===== config.mk =====
export PLATFORM = asap7
export DESIGN_NAME = uart_rx_controller
export DESIGN_NICKNAME = d
export VERILOG_FILES = /design/src/rtl/uart_rx_controller.sv
export SDC_FILE = /design/constraint.sdc
export NUM_CORES = 1
export LEC_CHECK = 0
export ABC_AREA = 1
export BUFFER_PORTS_ARGS = -buffer_cell BUFx3_ASAP7_75t_R
export CORE_ASPECT_RATIO = 0.9
export CORE_MARGIN = 3
export CORE_UTILIZATION = 37
export CORNER = TC
export CTS_BUF_LIST = BUFx8_ASAP7_75t_R
export CTS_CLUSTER_SIZE = 24
export DETAILED_ROUTE_END_ITERATION = 8
export GPL_TIMING_DRIVEN = 0
export PLACE_DENSITY = 0.61
export SLEW_MARGIN = 40
export SYNTH_ARGS = -nofsm -noshare
export SYNTH_HDL_FRONTEND = slang
export SYNTH_SLANG_ARGS = --single-unit

===== constraint.sdc =====
# times in ps, capacitances in fF
create_clock -name clk -period 400 [get_ports clk]
set_input_delay 20 -clock clk [delete_from_list [all_inputs] [get_ports clk]]
set_output_delay 20 -clock clk [all_outputs]
set_load 0.5 [all_outputs]

===== src/rtl/uart_rx_controller.sv =====
// 16x oversampling UART receiver: start-edge detect, 3-sample majority vote,
// LSB-first deserialization, parity/stop checking and valid/ready delivery.
module uart_rx_controller #(
    parameter int CLK_FREQ   = 50_000_000,
    parameter int BAUD_RATE  = 115200,
    parameter int OVERSAMPLE = 16
) (
    input  logic       clk,
    input  logic       reset,
    input  logic       rx_serial,
    input  logic [1:0] parity_sel,
    input  logic       rx_ready,
    output logic [7:0] rx_data,
    output logic       rx_valid,
    output logic       parity_error,
    output logic       frame_error,
    output logic       overrun,
    output logic       rx_busy
);

    localparam int          DATA_W    = 8;
    localparam int          TICK_DIV  = CLK_FREQ / (BAUD_RATE * OVERSAMPLE);
    localparam logic [11:0] TICK_LAST = 12'(TICK_DIV - 1);

    typedef enum logic [2:0] {S_IDLE, S_START, S_DATA, S_PARITY, S_STOP} state_t;

    state_t              state, state_nx;
    logic                sync_p0, sync_p1, sync_p2;
    logic                vld_p0, vld_p1;
    logic                line_armed;
    logic [11:0]         tick_cnt;
    logic                tick;
    logic [3:0]          smp_cnt;
    logic [2:0]          bit_idx;
    logic [1:0]          par_mode;
    logic                smp7, smp8, par_bit;
    logic [DATA_W-1:0]   shift_p0;
    logic                vote, mid_tick, end_tick, start_edge, frame_done;

    function automatic logic maj3(input logic a, input logic b, input logic c);
        return (a & b) | (a & c) | (b & c);
    endfunction

    function automatic logic exp_parity(input logic [DATA_W-1:0] d, input logic [1:0] mode);
        case (mode)
            2'b01:   return ^d;
            2'b10:   return ~^d;
            default: return 1'b1;
        endcase
    endfunction

    // Synchronizer stage; vld_pN marks samples taken after reset release so a
    // line that is low out of reset cannot look like a falling edge.
    always_ff @(posedge clk or posedge reset) begin
        if (reset) begin
            sync_p0    <= 1'b1;
            sync_p1    <= 1'b1;
            sync_p2    <= 1'b1;
            vld_p0     <= 1'b0;
            vld_p1     <= 1'b0;
            line_armed <= 1'b0;
        end else begin
            sync_p0 <= rx_serial;
            sync_p1 <= sync_p0;
            sync_p2 <= sync_p1;
            vld_p0  <= 1'b1;
            vld_p1  <= vld_p0;
            if (vld_p1 && sync_p1)
                line_armed <= 1'b1;
        end
    end

    assign start_edge = (state == S_IDLE) && line_armed && sync_p2 && !sync_p1;
    assign tick       = (tick_cnt == TICK_LAST);
    assign mid_tick   = tick && (smp_cnt == 4'd9);
    assign end_tick   = tick && (smp_cnt == 4'd15);
    assign vote       = maj3(smp7, smp8, sync_p1);

    // Sample timing stage
    always_ff @(posedge clk or posedge reset) begin
        if (reset) begin
            tick_cnt <= '0;
            smp_cnt  <= '0;
            bit_idx  <= '0;
            par_mode <= '0;
        end else begin
            tick_cnt <= (start_edge || tick) ? 12'd0 : tick_cnt + 12'd1;
            if (start_edge) begin
                smp_cnt  <= '0;
                bit_idx  <= '0;
                par_mode <= parity_sel;
            end else if (tick) begin
                smp_cnt <= smp_cnt + 4'd1;
                if (state == S_DATA && end_tick)
                    bit_idx <= bit_idx + 3'd1;
            end
        end
    end

    // Capture/deserialize stage
    always_ff @(posedge clk) begin
        if (tick && smp_cnt == 4'd7)
            smp7 <= sync_p1;
        if (tick && smp_cnt == 4'd8)
            smp8 <= sync_p1;
        if (state == S_DATA && mid_tick)
            shift_p0[bit_idx] <= vote;
        if (state == S_PARITY && mid_tick)
            par_bit <= vote;
    end

    always_ff @(posedge clk or posedge reset) begin
        if (reset)
            state <= S_IDLE;
        else
            state <= state_nx;
    end

    always_comb begin
        state_nx = state;
        case (state)
            S_IDLE:   if (start_edge) state_nx = S_START;
            S_START: begin
                if (mid_tick && vote)
                    state_nx = S_IDLE;
                else if (end_tick)
                    state_nx = S_DATA;
            end
            S_DATA: begin
                if (end_tick && bit_idx == 3'd7)
                    state_nx = (par_mode != 2'b00) ? S_PARITY : S_STOP;
            end
            S_PARITY: if (end_tick) state_nx = S_STOP;
            S_STOP:   if (mid_tick) state_nx = S_IDLE;
            default:  state_nx = S_IDLE;
        endcase
    end

    always_comb begin
        rx_busy    = (state != S_IDLE);
        frame_done = (state == S_STOP) && mid_tick;
    end

    // Delivery stage: a completed frame replaces the held byte only if the
    // held byte is empty or being accepted this same cycle.
    always_ff @(posedge clk or posedge reset) begin
        if (reset) begin
            rx_data      <= '0;
            rx_valid     <= 1'b0;
            parity_error <= 1'b0;
            frame_error  <= 1'b0;
            overrun      <= 1'b0;
        end else begin
            overrun <= 1'b0;
            if (frame_done) begin
                if (!rx_valid || rx_ready) begin
                    rx_data      <= shift_p0;
                    rx_valid     <= 1'b1;
                    parity_error <= (par_mode != 2'b00) &&
                                    (par_bit != exp_parity(shift_p0, par_mode));
                    frame_error  <= !vote;
                end else begin
                    overrun <= 1'b1;
                end
            end else if (rx_valid && rx_ready) begin
                rx_valid <= 1'b0;
            end
        end
    end

endmodule


Word level (Yosys, flattened, before mapping)
Index checks and enable logic that the tools add are counted.
{"block": "word_totals", "regBits": 53, "out_inout_bits": 13, "elab_cells": 108}
{"block": "classes", "n_addsub": 3, "n_lt_le_gt_ge": 2, "eq_ne": 19, "mux": 25, "bitwise_logic": 5, "reduce_logical": 34}
{"cell": "$mux 3", "count": 10}
{"cell": "$logic_and 1x1->1", "count": 17}
{"cell": "$pmux 3 s5", "count": 1}
{"cell": "$add 12x1->12 const B", "count": 1}
{"cell": "$eq 12x5->1 const B", "count": 1}
{"cell": "$eq 4x4->1 const B", "count": 3}
{"cell": "$mux 12", "count": 1}
{"cell": "$bwmux 8", "count": 1}
{"cell": "$mux 1", "count": 8}
{"cell": "$mux 4", "count": 2}
{"cell": "$reduce_bool 2->1", "count": 4}
{"cell": "$reduce_xnor 8->1", "count": 1}
{"cell": "$reduce_xor 8->1", "count": 1}
{"cell": "$eq 3x2->1 const B", "count": 2}
{"cell": "$eq 3x3->1 const B", "count": 2}
{"cell": "$ne 2x2->1 const B", "count": 3}
{"cell": "$reduce_and 2->1", "count": 3}
{"cell": "$reduce_and 5->1", "count": 1}
{"cell": "$add 4x1->4 const B", "count": 1}
{"cell": "$eq 4x3->1 const B", "count": 1}
{"cell": "$lt 3x4->1 const B", "count": 1}
{"cell": "$ne 2x1->1 const B", "count": 2}
{"cell": "$add 3x1->3 const B", "count": 1}
{"cell": "$and 1x1->1", "count": 3}
{"cell": "other kinds (13)", "count": 17}

Depth between registers and ports, before layout
Gate-level depths: netlist of run 1.
{"block": "logic_depth", "ltp_word": 6, "depth_mapped": 11, "ltp_nobuf": 10}

Worst setup path after synthesis of run 1
No wires, ideal clock.
{"block": "synth_path", "kind": "reg-to-reg", "startpoint": "register tick_cnt[7]", "endpoint": "register shift_p0[1]", "setup_time_ps": 20.3, "arrival_time_ps": 268.6, "t_required_ps": 379.7, "slack_ps": 111.1, "path_stages_with_launch": 9, "n_path_buf": 0, "period_less_slack_ps": 288.9, "path_cell_list": "DFFASRHQNx1 INVx1 NOR3x1 NAND3x2 NOR2x2 NAND2x2 NOR2x2 AO21x1 NAND2x2"}
{"block": "synth_via", "elab_chain_cells": 3}
{"element": "start, declared", "line_no": "31", "text": "logic [11:0] tick_cnt;"}
{"element": "start signal, assigned", "line_no": "87", "text": "tick_cnt <= (start_edge || tick) ? 12'd0 : tick_cnt + 12'd1;"}
{"element": "$eq 12x5->1", "line_no": "74", "text": "assign tick = (tick_cnt == TICK_LAST);"}
{"element": "$logic_and 1x1->1", "line_no": "75", "text": "assign mid_tick = tick && (smp_cnt == 4'd9);"}
{"element": "$logic_and 1x1->1", "line_no": "106", "text": "if (state == S_DATA && mid_tick)"}
{"element": "end signal, assigned by index", "line_no": "107", "text": "shift_p0[bit_idx] <= vote;"}
{"element": "end, declared", "line_no": "37", "text": "logic [DATA_W-1:0] shift_p0;"}
No other way between the ends.
A chain may end at the register's enable or synchronous reset.

Worst setup path after layout of run 1
Ends and elaborated chain as after synthesis.

==> key figures, run 1 <==
Worst setup path
  • Crit-path max cell delay: roughly 82 ps
  • Worst setup path start: tick_cnt[7]
  • Capturing element type of the critical path: flop
  • CP bufs+invs: 1
  • Worst Setup Start Kind: flop
  • Data arrival, critical path: around 350 ps
  • Required time of the worst setup path: approximately 440 ps
  • Critical R2R Launch: tick_cnt[7]
  • Critical Path Fanout Max: 10
  • Critical path type: flop to flop
  • CP delay by family, top: simple AND/OR/NAND/NOR gates
  • Slowest-stage cell, CP: DFFASRHQNx1
  • Crit-path cells: INVx1 -> NOR3x1 -> NAND3x2 -> NOR2x2 -> NAND2x2 -> NOR2x2 -> AO21x1 -> NAND2x2

Place
  • Post-placement cell area: ~50 µm²
  • Number of instances in the placed design: roughly 450
  • Last weighted congestion value of the routability-driven placer: around 0.52
  • DP HPWL: between 500 and 600 µm
  • Quantity of I/O buffers inserted on ports: 18

Finish
  • Antenna diode instance count: 0
  • Area growth from synthesis to layout: 17.7%
  • Design Area, Final: 51.5 µm²
  • Net total in the final layout: 401
  • Share of cells above drive strength 1: 23.7%
  • Finished Layout Cells: 470

Clocking
  • Clock tree from TritonCTS: built
  • TritonCTS Sinks: between 50 and 60
  • CTS Buf Count: 5
  • Clock root buffer: BUFx8
  • Clk slew on worst S/H paths: 21 ps
  • Largest buffer count on any clock path: 2
  • Clock latency on the worst-skew pair: between 50 and 60 ps
  • H-Tree Level Count: 2

Detailed routing
  • Detailed-route DRC error count: 0
  • Vias after detailed routing: around 2700
  • Routed vias/inst: 5.75
  • DR iter-0 viols: 48
  • Final ANT Viol Nets: 0
  • First-pass iteration count of the detailed router: 2
  • Average routed wire per standard cell: roughly 1.5 µm
  • Total Routed Length: about 710 µm

Floorplan
  • Core footprint: between 100 and 150 µm²
  • Full die area: 285 µm²
  • Die Wd: 17.5 µm
  • Initial standard-cell utilization of the core: 38.5%
  • Site row count: 37
  • Die boundary height: 16.3 µm
  • Top-level I/O count: 19

Timing
  • Final slew viol count: 0
  • Final-layout setup total negative slack: 0 ps
  • Setup clock skew after layout: around 3.4 ps
  • RSZ-0062 raised after global routing: no
  • Post-route minimum period: 311 ps
  • Finish-stage setup viols: 0
  • Tightest slew margin relative to the limit: roughly 77%
  • Worst Max-Slew Pin Slew: around 73 ps
  • Hold_ws: 2.78 ps
  • Crit share post-route: 77.9%
  • Highest attainable clock frequency: approximately 3200 MHz
  • Fin. Hold Viols: 0

Logic synthesis
  • Proportion of synthesized chip area in sequential cells: about 44%
  • Post-Syn Area per Cell: 0.138 µm²
  • Flip-flop and latch count after synthesis: 53
  • Post-synthesis instance area: between 40 and 50 µm²
  • Yosys warnings: 1
  • Distinct cell type count of the synthesized netlist: 37
  • Number of instances in the synthesized netlist: roughly 320

Min path
  • Startpoint of the tightest hold check path: parity_sel[0]
  • Kind of path behind the tightest hold check: input port to flop

GRT
  • Via count of the first global-routing pass: 2502
  • Maximum number of pins on one net before global-route repair: 19
  • First-pass GRT wire length: roughly 1200 µm
  • Remaining global-route overflow: 0
  • Overall track demand over capacity in global routing: ~3.2%

Power
  • Peak ir drop on the vdd network: 2390 µV
  • Power density over cell area: 9630 nW/µm²
  • Cell leakage power: 39.9 nW

Job
  • Maximum capacitance violations: 0

Outcome
  • Result of the run: complete, no violations
logic make-up (layout without fill, tap and decap cells):
| group | after synthesis | in the layout | share of synthesized area [%] |
|---|---|---|---|
| compound gates | 51 | 51 | 11.7 |
| fa+ha+maj | 1 | 1 | 0.300 |
| simple gates | 138 | 138 | 33.0 |
| xor+xnor | 9 | 9 | 3.30 |
| flops | 53 | 53 | 43.7 |
| buf+inv | 65 | 101 | 7.83 |
| other cells | 1 | 43 | 0.0999 |
routing by layer:
metal / part of all wire (%) / track usage (%) / routed length (µm)
M4: 6.5 / 0.921 / 46
M7: 0 / 0 / 0
M2: 47 / 7.84 / 333
M3: 43 / 5.35 / 300
M6: 0 / 0 / 0
M5: 3.4 / 1.37 / 24
worst paths after layout:
check,to,slack (ps),cells past startpoint
hold / removal,par_mode[0],3,3
setup reg to reg,shift_p0[1],89,8
min in group asynchronous,vld_p0,11,4
hold reg to reg,sync_p1,46,1
max in group asynchronous,sync_p2,307,5
setup / recovery,shift_p0[1],89,8
Yosys cell counts:
cell type	number	area [µm²]
NOR2x1	37	3.24
INVx1	52	2.27
OA211x2	2	0.233
INVx2	6	0.350
NAND3x1	4	0.642
OR4x1	8	0.816
AO21x2	1	0.102
NAND2x2	10	1.46
AND2x2	8	0.700
NAND3x2	3	0.875
BUFx3	1	0.0875
DFFASRHQNx1	42	15.9
OR2x2	1	0.0875
DFFHQNx1	11	3.21
AND3x1	15	1.31
OR3x1	9	0.787
AO21x1	28	2.45
XOR2x2	8	1.28
AND4x1	3	0.306
AOI21x1	5	0.583
XNOR2x2	1	0.160
NOR3x2	1	0.292
AOI22x1	1	0.146
INVx3	2	0.146
OR3x2	1	0.102
NOR2x2	5	0.729
MAJx2	1	0.131
NAND2x1	29	2.54
AND2x4	1	0.146
TIEHIx1	1	0.0437
BUFx4f	2	0.233
AND5x1	1	0.117
OAI21x1	13	1.52
BUFx2	1	0.0729
OA21x2	1	0.102
BUFx12f	1	0.262
NOR3x1	2	0.321
cell usage in the layout, fill, tap and decap left out, types with 10 or more instances in the layout:
| master | n |
|---|---|
| INVx1 | 51 |
| AO21x1 | 28 |
| AND3x1 | 15 |
| DFFHQNx1 | 11 |
| NAND2x2 | 10 |
| NOR2x1 | 37 |
| TIEHIx1 | 43 |
| NAND2x1 | 29 |
| OAI21x1 | 13 |
| BUFx3 | 19 |
| DFFASRHQNx1 | 42 |
power breakdown:
group / internal (W) / leakage (nW) / total [W] / switching [W]
sequential: 0.000155 / 8.91 / 0.000180 / 0.0000256
combinational: 0.0000803 / 29.4 / 0.000208 / 0.000128
clock: 0.0000480 / 1.60 / 0.000107 / 0.0000595
total: 0.000283 / 39.9 / 0.000496 / 0.000213
worst reg2reg max path: cells and delay by family, from the launching register on:
kind,cells,stage delay [ps]
AND/OR/NAND/NOR,6,158
buffers and inverters,1,30
AO/OA/AOI/OAI,1,31
flip-flops,1,82
stage by stage:
step                      power, W  utilization (%)  setup slack, ps
after floorplan           0.000368                -              111
after global placement    0.000388             43.3             87.1
after detailed placement  0.000391             43.7             87.5
after CTS                 0.000499             45.3             86.3
after global routing      0.000516             45.3             73.3
final                     0.000496             45.3             88.6
what timing repair did:
action                                 CTS  global route
hold buffers                             8             0
resized for setup                        0             0
endpoints found under the hold margin   17             0
setup buffers                            0             0
state kept, by name, indices dropped and copies added (netlist names), 2 cells and up:
name / cells
state: 3
par_mode: 2
rx_data: 8
shift_p0: 8
bit_idx: 3
smp_cnt: 4
tick_cnt: 12
layout make-up:
cell class | count | area, µm²
Clock buffer | 5 | 0.875
Buffer | 5 | 0.656
Multi-Input combinational cell | 199 | 21.2
Tie cell | 43 | 1.88
Fill cell | 579 | 62.3
Sequential cell | 53 | 19.1
Timing Repair Buffer | 28 | 2.54
Tap cell | 74 | 2.16
Clock inverter | 3 | 0.321
Inverter | 60 | 2.78
(Power assumes the default switching activity.)
==> run 2: changes to the inputs <==
- ABC_AREA: 1 -> 0
- PLACE_DENSITY: 0.61 -> 0.63
- clock period: 400 -> 280 ps (I/O delays scaled with it)
==> run 2 against run 1 <==
The flow now finishes with violations (setup timing). Routed wire length fell by 0.85%. Utilization is 5.7 points higher. Final area shrank 3.5%. Largest power group is now sequential cells.
==> key figures, run 2 <==
Outcome
  • Result of the run: finished, violations left (was complete, no violations)
  • Failing checks: setup timing

Detailed routing
  • Final ANT Viol Nets: 0 (unchanged)
  • DR iter-0 viols: 49 (was 48)
  • Average routed wire per standard cell: 1.60 µm (was 1.50 µm)
  • Detailed-route DRC error count: 0 (unchanged)
  • Vias after detailed routing: 2665 (was 2704)
  • Routed vias/inst: 6.11 (was 5.75)
  • First-pass iteration count of the detailed router: 4 (was 2)
  • Total Routed Length: 699 µm (was 705 µm)

Place
  • Quantity of I/O buffers inserted on ports: 18 (unchanged)
  • DP HPWL: 487 µm (was 547 µm)
  • Last weighted congestion value of the routability-driven placer: 0.537 (was 0.517)
  • Dpl ws: -42.7 ps (was 87.5 ps)
  • Number of instances in the placed design: 391 (was 454)
  • Post-placement cell area: 44.3 µm² (was 49.7 µm²)

Worst setup path
  • Critical R2R Launch: tick_cnt[1] (was tick_cnt[7])
  • Length in cells of the worst reg-to-reg path: 8 (unchanged)
  • Register-to-Register Setup Slack: -8 ps (was 89 ps)
  • Cell depth of the worst setup path: 8 (unchanged)
  • Capturing element type of the critical path: flop (unchanged)
  • Critical Path Fanout Max: 4 (was 10)
  • CP bufs+invs: 2 (was 1)
  • CP delay by family, top: simple AND/OR/NAND/NOR gates (unchanged)
  • Required time of the worst setup path: 314 ps (was 440 ps)
  • Destination of the worst register-to-register timing path: bit_idx[1] (was shift_p0[1])
  • Slowest-stage cell, CP: DFFASRHQNx1 (unchanged)
  • Capture point of the worst path: bit_idx[1] (was shift_p0[1])
  • Critical path type: flop to flop (unchanged)
  • Worst setup path start: tick_cnt[1] (was tick_cnt[7])
  • Crit-path max cell delay: 67 ps (was 82 ps)
  • Data arrival, critical path: 322 ps (was 352 ps)
  • Worst Setup Start Kind: flop (unchanged)
  • Crit-path cells: BUFx3 -> NOR2x1 -> AND5x2 -> BUFx6f -> AND3x1 -> NAND2x1 -> XNOR2x2 -> AND2x2 (was INVx1 -> NOR3x1 -> NAND3x2 -> NOR2x2 -> NAND2x2 -> NOR2x2 -> AO21x1 -> NAND2x2)

Logic synthesis
  • Library cell occupying the most area in the post-synthesis netlist: DFFASRHQNx1 (unchanged)
  • Cell with the most instances after synthesis: DFFASRHQNx1 (was INVx1)
  • Post-synthesis instance area: 38.2 µm² (was 43.8 µm²)
  • Combinational family with the most area after synthesis: simple AND/OR/NAND/NOR gates (unchanged)
  • Cell types with the highest counts after synthesis: DFFASRHQNx1, INVx1, NAND2x1, AND3x1, OA21x2 (was INVx1, DFFASRHQNx1, NOR2x1, NAND2x1, AO21x1)
  • Share of Yosys cell area claimed by the top area cell type: 41.7% (was 36.4%)
  • Number of instances in the synthesized netlist: 261 (was 318)
  • Post-Syn Area per Cell: 0.146 µm² (was 0.138 µm²)
  • Xor-xnor portion of the synthesized cell area: 4.62% (was 3.30%)
  • Predominant post-synthesis flop cell: DFFASRHQNx1 (unchanged)
  • Yosys warnings: 1 (unchanged)
  • Ranking of synthesized cells by area: DFFASRHQNx1, DFFHQNx1, NAND2x1 (was DFFASRHQNx1, NOR2x1, DFFHQNx1)
  • Fraction of the mapped netlist area in simple logic gates: 26.5% (was 33.0%)
  • Share of synthesized registers carrying an async set or reset: 79.2% (unchanged)
  • Flip-flop and latch count after synthesis: 53 (unchanged)
  • Post-synthesis adder-cell area fraction: 0.344% (was 0.300%)
  • Distinct cell type count of the synthesized netlist: 30 (was 37)
  • Share of the synthesized area in compound gates (AO/OA/AOI/OAI): 13.2% (was 11.7%)
  • Proportion of synthesized chip area in sequential cells: 50.1% (was 43.7%)

Timing
  • Tightest slew margin relative to the limit: 78.5% (was 77.1%)
  • Final-layout setup total negative slack: -73.3 ps (was 0 ps)
  • Setup clock skew after layout: 4.90 ps (was 3.42 ps)
  • Highest attainable clock frequency: 3480 MHz (was 3210 MHz)
  • Finish-stage setup viols: 19 (was 0)
  • Worst Max-Slew Pin Slew: 68.7 ps (was 73.4 ps)
  • Hold_ws: 3.08 ps (was 2.78 ps)
  • Worst Setup Slack, final: -7.57 ps (was 88.6 ps)
  • RSZ-0062 raised after global routing: yes (was no)
  • Final slew viol count: 0 (unchanged)
  • Fin. Hold Viols: 0 (unchanged)
  • Crit share post-route: 103% (was 77.9%)
  • Post-route minimum period: 288 ps (was 311 ps)

Clocking
  • Largest buffer count on any clock path: 2 (unchanged)
  • CTS Buf Count: 5 (unchanged)
  • Clock latency on the worst-skew pair: 52 ps (was 51 ps)
  • Clock tree from TritonCTS: built (unchanged)
  • Clk slew on worst S/H paths: 23 ps (was 21 ps)
  • TritonCTS Sinks: 53 (unchanged)
  • H-Tree Level Count: 2 (unchanged)
  • Clock root buffer: BUFx8 (unchanged)

Finish
  • Share of cells above drive strength 1: 35.9% (was 23.7%)
  • Register with the most flip-flops: tick_cnt (unchanged)
  • Number of inserted filler cells in the final layout: 499 (was 579)
  • Top flop regs: tick_cnt: 12 flops, rx_data: 8 flops, shift_p0: 8 flops (unchanged)
  • Finished Layout Cells: 436 (was 470)
  • Design Area, Final: 49.7 µm² (was 51.5 µm²)
  • Area growth from synthesis to layout: 30.2% (was 17.7%)
  • Number of flip-flops in the largest register: 12 (unchanged)
  • Most common cell after layout, fill and taps aside: TIEHIx1 (was INVx1)
  • Net total in the final layout: 373 (was 401)
  • Antenna diode instance count: 0 (unchanged)
  • Commonest cells after routing, fill and taps aside: TIEHIx1, DFFASRHQNx1, BUFx3 (was INVx1, TIEHIx1, DFFASRHQNx1)

Floorplan
  • Die Wd: 16.7 µm (was 17.5 µm)
  • Die boundary height: 15.6 µm (was 16.3 µm)
  • Core footprint: 97.7 µm² (was 114 µm²)
  • Site row count: 34 (was 37)
  • Full die area: 261 µm² (was 285 µm²)
  • Top-level I/O count: 19 (unchanged)
  • Initial standard-cell utilization of the core: 39.1% (was 38.5%)

GRT
  • Remaining global-route overflow: 0 (unchanged)
  • Overall track demand over capacity in global routing: 3.16% (was 3.15%)
  • First-pass GRT wire length: 1100 µm (was 1180 µm)
  • Via count of the first global-routing pass: 2412 (was 2502)
  • Maximum number of pins on one net before global-route repair: 19 (unchanged)

Job
  • Maximum capacitance violations: 0 (unchanged)

Power
  • Cell leakage power: 42.2 nW (was 39.9 nW)
  • Power density over cell area: 12700 nW/µm² (was 9630 nW/µm²)
  • Peak ir drop on the vdd network: 4410 µV (was 2390 µV)

Min path
  • Kind of path behind the tightest hold check: input port to async pin (was input port to flop)
==> run 2: cell count changes in the layout (fill, tap and decap cells not counted), moves of 8 or more <==
| cell | previous run | this run |
|---|---|---|
| AND3x1 | 15 | 23 |
| AO21x1 | 28 | 7 |
| BUFx3 | 19 | 39 |
| INVx1 | 51 | 30 |
| NOR2x1 | 37 | 9 |
| OA21x2 | 1 | 16 |
| OAI21x1 | 13 | 4 |
| XNOR2x2 | 1 | 9 |
==> run 2: worst min-delay path by stage <==
stage	startpoint	endpoint	slack [ps]
finish	reset	smp_cnt[0]	3
CTS	parity_sel[0]	par_mode[0]	0.3
detailed placement	rx_serial	sync_p0	18
global placement	rx_serial	sync_p0	18
global route	reset	rx_data[1]	5
floorplan	rx_serial	sync_p0	4
==> run 2: cell type report <==
type	count	area [µm²]	share of cell area (%)
Timing Repair Buffer	57	5.34	10.7
Tie cell	43	1.88	3.78
Multi-Input combinational cell	169	18.1	36.3
Inverter	32	1.43	2.87
Tap cell	68	1.98	3.99
Buffer	6	0.700	1.41
Clock inverter	2	0.160	0.323
Sequential cell	53	19.1	38.5
Clock buffer	6	1.05	2.11
==> run 2: worst register-to-register path: stages (launching register included) <==
cell,delay [ps]
DFFASRHQNx1,67
BUFx3,26
NOR2x1,11
AND5x2,46
BUFx6f,23
AND3x1,34
NAND2x1,16
XNOR2x2,31
AND2x2,20
==> run 2: report_power, final <==
part | leakage [nW] | internal (W) | switching [W]
registers | 9.00 | 0.000220 | 0.0000308
clock network | 1.61 | 0.0000763 | 0.0000745
logic | 31.6 | 0.000126 | 0.000106
total | 42.2 | 0.000422 | 0.000211
==> run 2: timing repair <==
item	4_1_cts	5_1_grt
hold buffers	9	1
endpoints found under the setup margin	28	28
setup buffers	27	0
hold endpoints to repair	15	1
resized for setup	4	12
pin swaps	12	14
cloned	0	1
==> run 2: kinds of logic (layout without fill, tap and decap cells) <==
| family | count (synthesis) | after routing |
|---|---|---|
| adders and majority gates | 1 | 1 |
| AOI/OAI and AO/OA | 46 | 46 |
| other | 1 | 43 |
| DFF | 53 | 53 |
| xor gates and xnor gates | 11 | 11 |
| and+or+nand+nor | 110 | 111 |
| buffers and inverters | 39 | 103 |
==> run 2: through the flow <==
| stage | total power [W] | util (%) |
|---|---|---|
| 2_1_floorplan | 0.000416 | - |
| 3_3_place_gp | 0.000439 | 45.0 |
| 3_5_place_dp | 0.000442 | 45.4 |
| 4_1_cts | 0.000630 | 50.1 |
| 5_1_grt | 0.000656 | 50.9 |
| 6_report | 0.000633 | 50.9 |
==> run 2: per-layer routing <==
metal	up-vias	global-route usage (%)	routed length [µm]
M1	1054	-	-
M5	0	0.711	9
M6	0	0	0
M2	1491	7.14	298
M4	12	1.44	49
M7	-	0	0
M3	108	6.05	341
==> run 3: changes to the inputs <==
- CORE_UTILIZATION: 37 -> 45
- PLACE_DENSITY: 0.63 -> 0.73
==> run 3 against run 2 <==
Critical endpoint is now tick_cnt[11]. Clock-buffer cell count up 1. Final area down 1.4%. The run still ends with setup timing unresolved. Sequential power about the same. Critical path type unchanged. Clock power up 3%.
==> key figures, run 3 (synthesis results as in run 2) <==
Outcome
  • Result of the run: finished, violations left (unchanged)
  • Failing checks: setup timing (unchanged)

Worst setup path
  • Worst Setup Start Kind: flop (unchanged)
  • Register-to-Register Setup Slack: -8 ps (about the same)
  • Critical R2R Launch: tick_cnt[1] (unchanged)
  • Required time of the worst setup path: 313 ps (was 314 ps)
  • Critical path type: flop to flop (unchanged)
  • Data arrival, critical path: 322 ps (about the same)
  • Slowest-stage cell, CP: DFFASRHQNx1 (unchanged)
  • Capturing element type of the critical path: flop (unchanged)
  • Crit-path cells: OR5x1 -> OR3x1 -> OR2x2 -> OR3x2 -> OAI21x1 -> AND3x2 (was BUFx3 -> NOR2x1 -> AND5x2 -> BUFx6f -> AND3x1 -> NAND2x1 -> XNOR2x2 -> AND2x2)
  • Destination of the worst register-to-register timing path: tick_cnt[11] (was bit_idx[1])
  • Crit-path max cell delay: 67 ps (about the same)
  • Length in cells of the worst reg-to-reg path: 6 (was 8)
  • Critical Path Fanout Max: 4 (unchanged)

GRT
  • First-pass GRT wire length: 1120 µm (was 1100 µm)
  • Maximum number of pins on one net before global-route repair: 16 (was 19)
  • Remaining global-route overflow: 0 (unchanged)
  • Via count of the first global-routing pass: 2470 (was 2412)
  • Overall track demand over capacity in global routing: 3.59% (was 3.16%)

Place
  • Number of instances in the placed design: 386 (was 391)
  • Last weighted congestion value of the routability-driven placer: 0.555 (was 0.537)
  • DP HPWL: 480 µm (was 487 µm)
  • Post-placement cell area: 44.2 µm² (was 44.3 µm²)
  • Quantity of I/O buffers inserted on ports: 18 (unchanged)

Timing
  • Worst Max-Slew Pin Slew: 69.9 ps (was 68.7 ps)
  • Finish-stage setup viols: 19 (unchanged)
  • Tightest slew margin relative to the limit: 78.2% (was 78.5%)
  • Final slew viol count: 0 (unchanged)
  • RSZ-0062 raised after global routing: yes (unchanged)
  • Fin. Hold Viols: 0 (unchanged)
  • Highest attainable clock frequency: 3470 MHz (was 3480 MHz)
  • Setup clock skew after layout: 3.14 ps (was 4.90 ps)
  • Final-layout setup total negative slack: -69.9 ps (was -73.3 ps)
  • Post-route minimum period: 288 ps (about the same)
  • Crit share post-route: 103% (about the same)
  • Worst Setup Slack, final: -8.49 ps (was -7.57 ps)

Detailed routing
  • First-pass iteration count of the detailed router: 4 (unchanged)
  • Average routed wire per standard cell: 1.54 µm (was 1.60 µm)
  • DR iter-0 viols: 74 (was 49)
  • Total Routed Length: 657 µm (was 699 µm)
  • Detailed-route DRC error count: 0 (unchanged)
  • Final ANT Viol Nets: 0 (unchanged)
  • Routed vias/inst: 6.05 (was 6.11)
  • Vias after detailed routing: 2590 (was 2665)

Clocking
  • TritonCTS Sinks: 53 (unchanged)
  • Clock root buffer: BUFx8 (unchanged)
  • Largest buffer count on any clock path: 2 (unchanged)
  • CTS Buf Count: 5 (unchanged)
  • Clock tree from TritonCTS: built (unchanged)
  • H-Tree Level Count: 2 (unchanged)
  • Clock latency on the worst-skew pair: 50 ps (was 52 ps)
  • Clk slew on worst S/H paths: 19 ps (was 23 ps)

Finish
  • Multi-input gate area: 17.5 µm² (was 18.1 µm²)
  • Antenna diode instance count: 0 (unchanged)
  • Number of flip-flops in the largest register: 12 (unchanged)
  • Number of inserted filler cells in the final layout: 405 (was 499)
  • Register area: 19.1 µm² (unchanged)
  • Finished Layout Cells: 428 (was 436)
  • Share of cells above drive strength 1: 34.2% (was 35.9%)
  • Design Area, Final: 49.0 µm² (was 49.7 µm²)
  • Commonest cells after routing, fill and taps aside: TIEHIx1, DFFASRHQNx1, BUFx3 (unchanged)
  • Most common cell after layout, fill and taps aside: TIEHIx1 (unchanged)
  • Top flop regs: tick_cnt: 12 flops, rx_data: 8 flops, shift_p0: 8 flops (unchanged)
  • Net total in the final layout: 371 (was 373)
  • Register with the most flip-flops: tick_cnt (unchanged)
  • Area growth from synthesis to layout: 28.3% (was 30.2%)
  • Core occupancy in the finished layout: 60.6% (was 50.9%)

Power
  • Switching power of the nets: 0.000207 W (was 0.000211 W)
  • Switch share: 32.2% (was 33.3%)
  • Int Pwr: 0.000435 W (was 0.000422 W)
  • Cell leakage power: 41.5 nW (was 42.2 nW)
  • Final Power: 0.000642 W (was 0.000633 W)
  • Peak ir drop on the vdd network: 4190 µV (was 4410 µV)
  • Comb power frac: 36.1% (was 36.6%)
  • Clk network pwr share: 24.4% (was 23.8%)
  • Sequential fraction of design power: 39.5% (was 39.6%)
  • Power density over cell area: 13100 nW/µm² (was 12700 nW/µm²)

Floorplan
  • Die Wd: 15.7 µm (was 16.7 µm)
  • Die boundary height: 14.7 µm (was 15.6 µm)
  • Initial standard-cell utilization of the core: 47.2% (was 39.1%)
  • Core footprint: 80.9 µm² (was 97.7 µm²)
  • Site row count: 31 (was 34)
  • Top-level I/O count: 19 (unchanged)
  • Full die area: 232 µm² (was 261 µm²)

Min path
  • Worst min-delay path endpoint: par_mode[0]
  • Startpoint of the tightest hold check path: parity_sel[0]
  • Kind of path behind the tightest hold check: input port to flop (was input port to async pin)
  • Worst hold path depth: 3

Job
  • Maximum capacitance violations: 0 (unchanged)
[run 3: cell types whose count changed in the layout (fill, tap and decap cells not counted), sizes merged]
cell	before	now
AND2	9	8
INV	34	33
[run 3: metal layers]
metal | routed length [µm] | up-vias | track usage [%]
M1 | - | 1049 | -
M2 | 265 | 1410 | 7.96
M3 | 323 | 115 | 7.18
M4 | 53 | 16 | 1.20
M5 | 14 | 0 | 0.997
M6 | 0 | 0 | 0
M7 | 0 | - | 0
[run 3: how the worst max path moves through the flow]
stage                         to   startpoint  slack [ps]
floorplan           tick_cnt[11]  tick_cnt[0]         -26
global placement    tick_cnt[11]  tick_cnt[0]         -39
detailed placement  tick_cnt[11]  tick_cnt[0]         -43
CTS                 parity_error  tick_cnt[9]         -10
global route        parity_error  tick_cnt[0]         -16
finish              tick_cnt[11]  tick_cnt[1]          -8
[run 3: final cells by class]
| cell class | count | share of cell area (%) |
|---|---|---|
| inverter | 32 | 2.92 |
| buffer | 6 | 1.46 |
| clock buffer | 7 | 2.50 |
| timing repair buffer | 56 | 10.7 |
| multi-input combinational | 168 | 35.8 |
| clock inverter | 1 | 0.119 |
| sequential | 53 | 39.0 |
| tie | 43 | 3.84 |
| tap | 62 | 3.69 |
[run 3: power by group through the flow]
| stage | clock network [W] | registers [W] | logic (W) |
|---|---|---|---|
| after floorplan | 0 | 0.000262 | 0.000155 |
| after global placement | 0 | 0.000267 | 0.000171 |
| after detailed placement | 0 | 0.000268 | 0.000175 |
| after CTS | 0.000159 | 0.000254 | 0.000221 |
| after global routing | 0.000165 | 0.000256 | 0.000244 |
| final | 0.000156 | 0.000254 | 0.000232 |
[run 3: through the flow]
step | setup WS [ps] | hold slack, ps
global route | -15.7 | 0.723
CTS | -9.50 | 1.07
detailed placement | -42.8 | 18.3
floorplan | -26.2 | 3.62
global placement | -38.7 | 18.2
finish | -8.49 | 0.737
[run 3: critical path: cells and delay by family, from the launching register on]
family	cells	cell delay, ps
flops	1	67
compound gates	1	14
simple gates	5	190
[run 3: timing repair]
action / in CTS / in global routing
endpoints found under the hold margin: 14 / 0
pin swaps: 16 / 6
setup endpoints to repair: 31 / 36
setup buffers: 22 / 4
resized for setup: 8 / 3
hold buffers: 8 / 0
gates cloned: 1 / 0
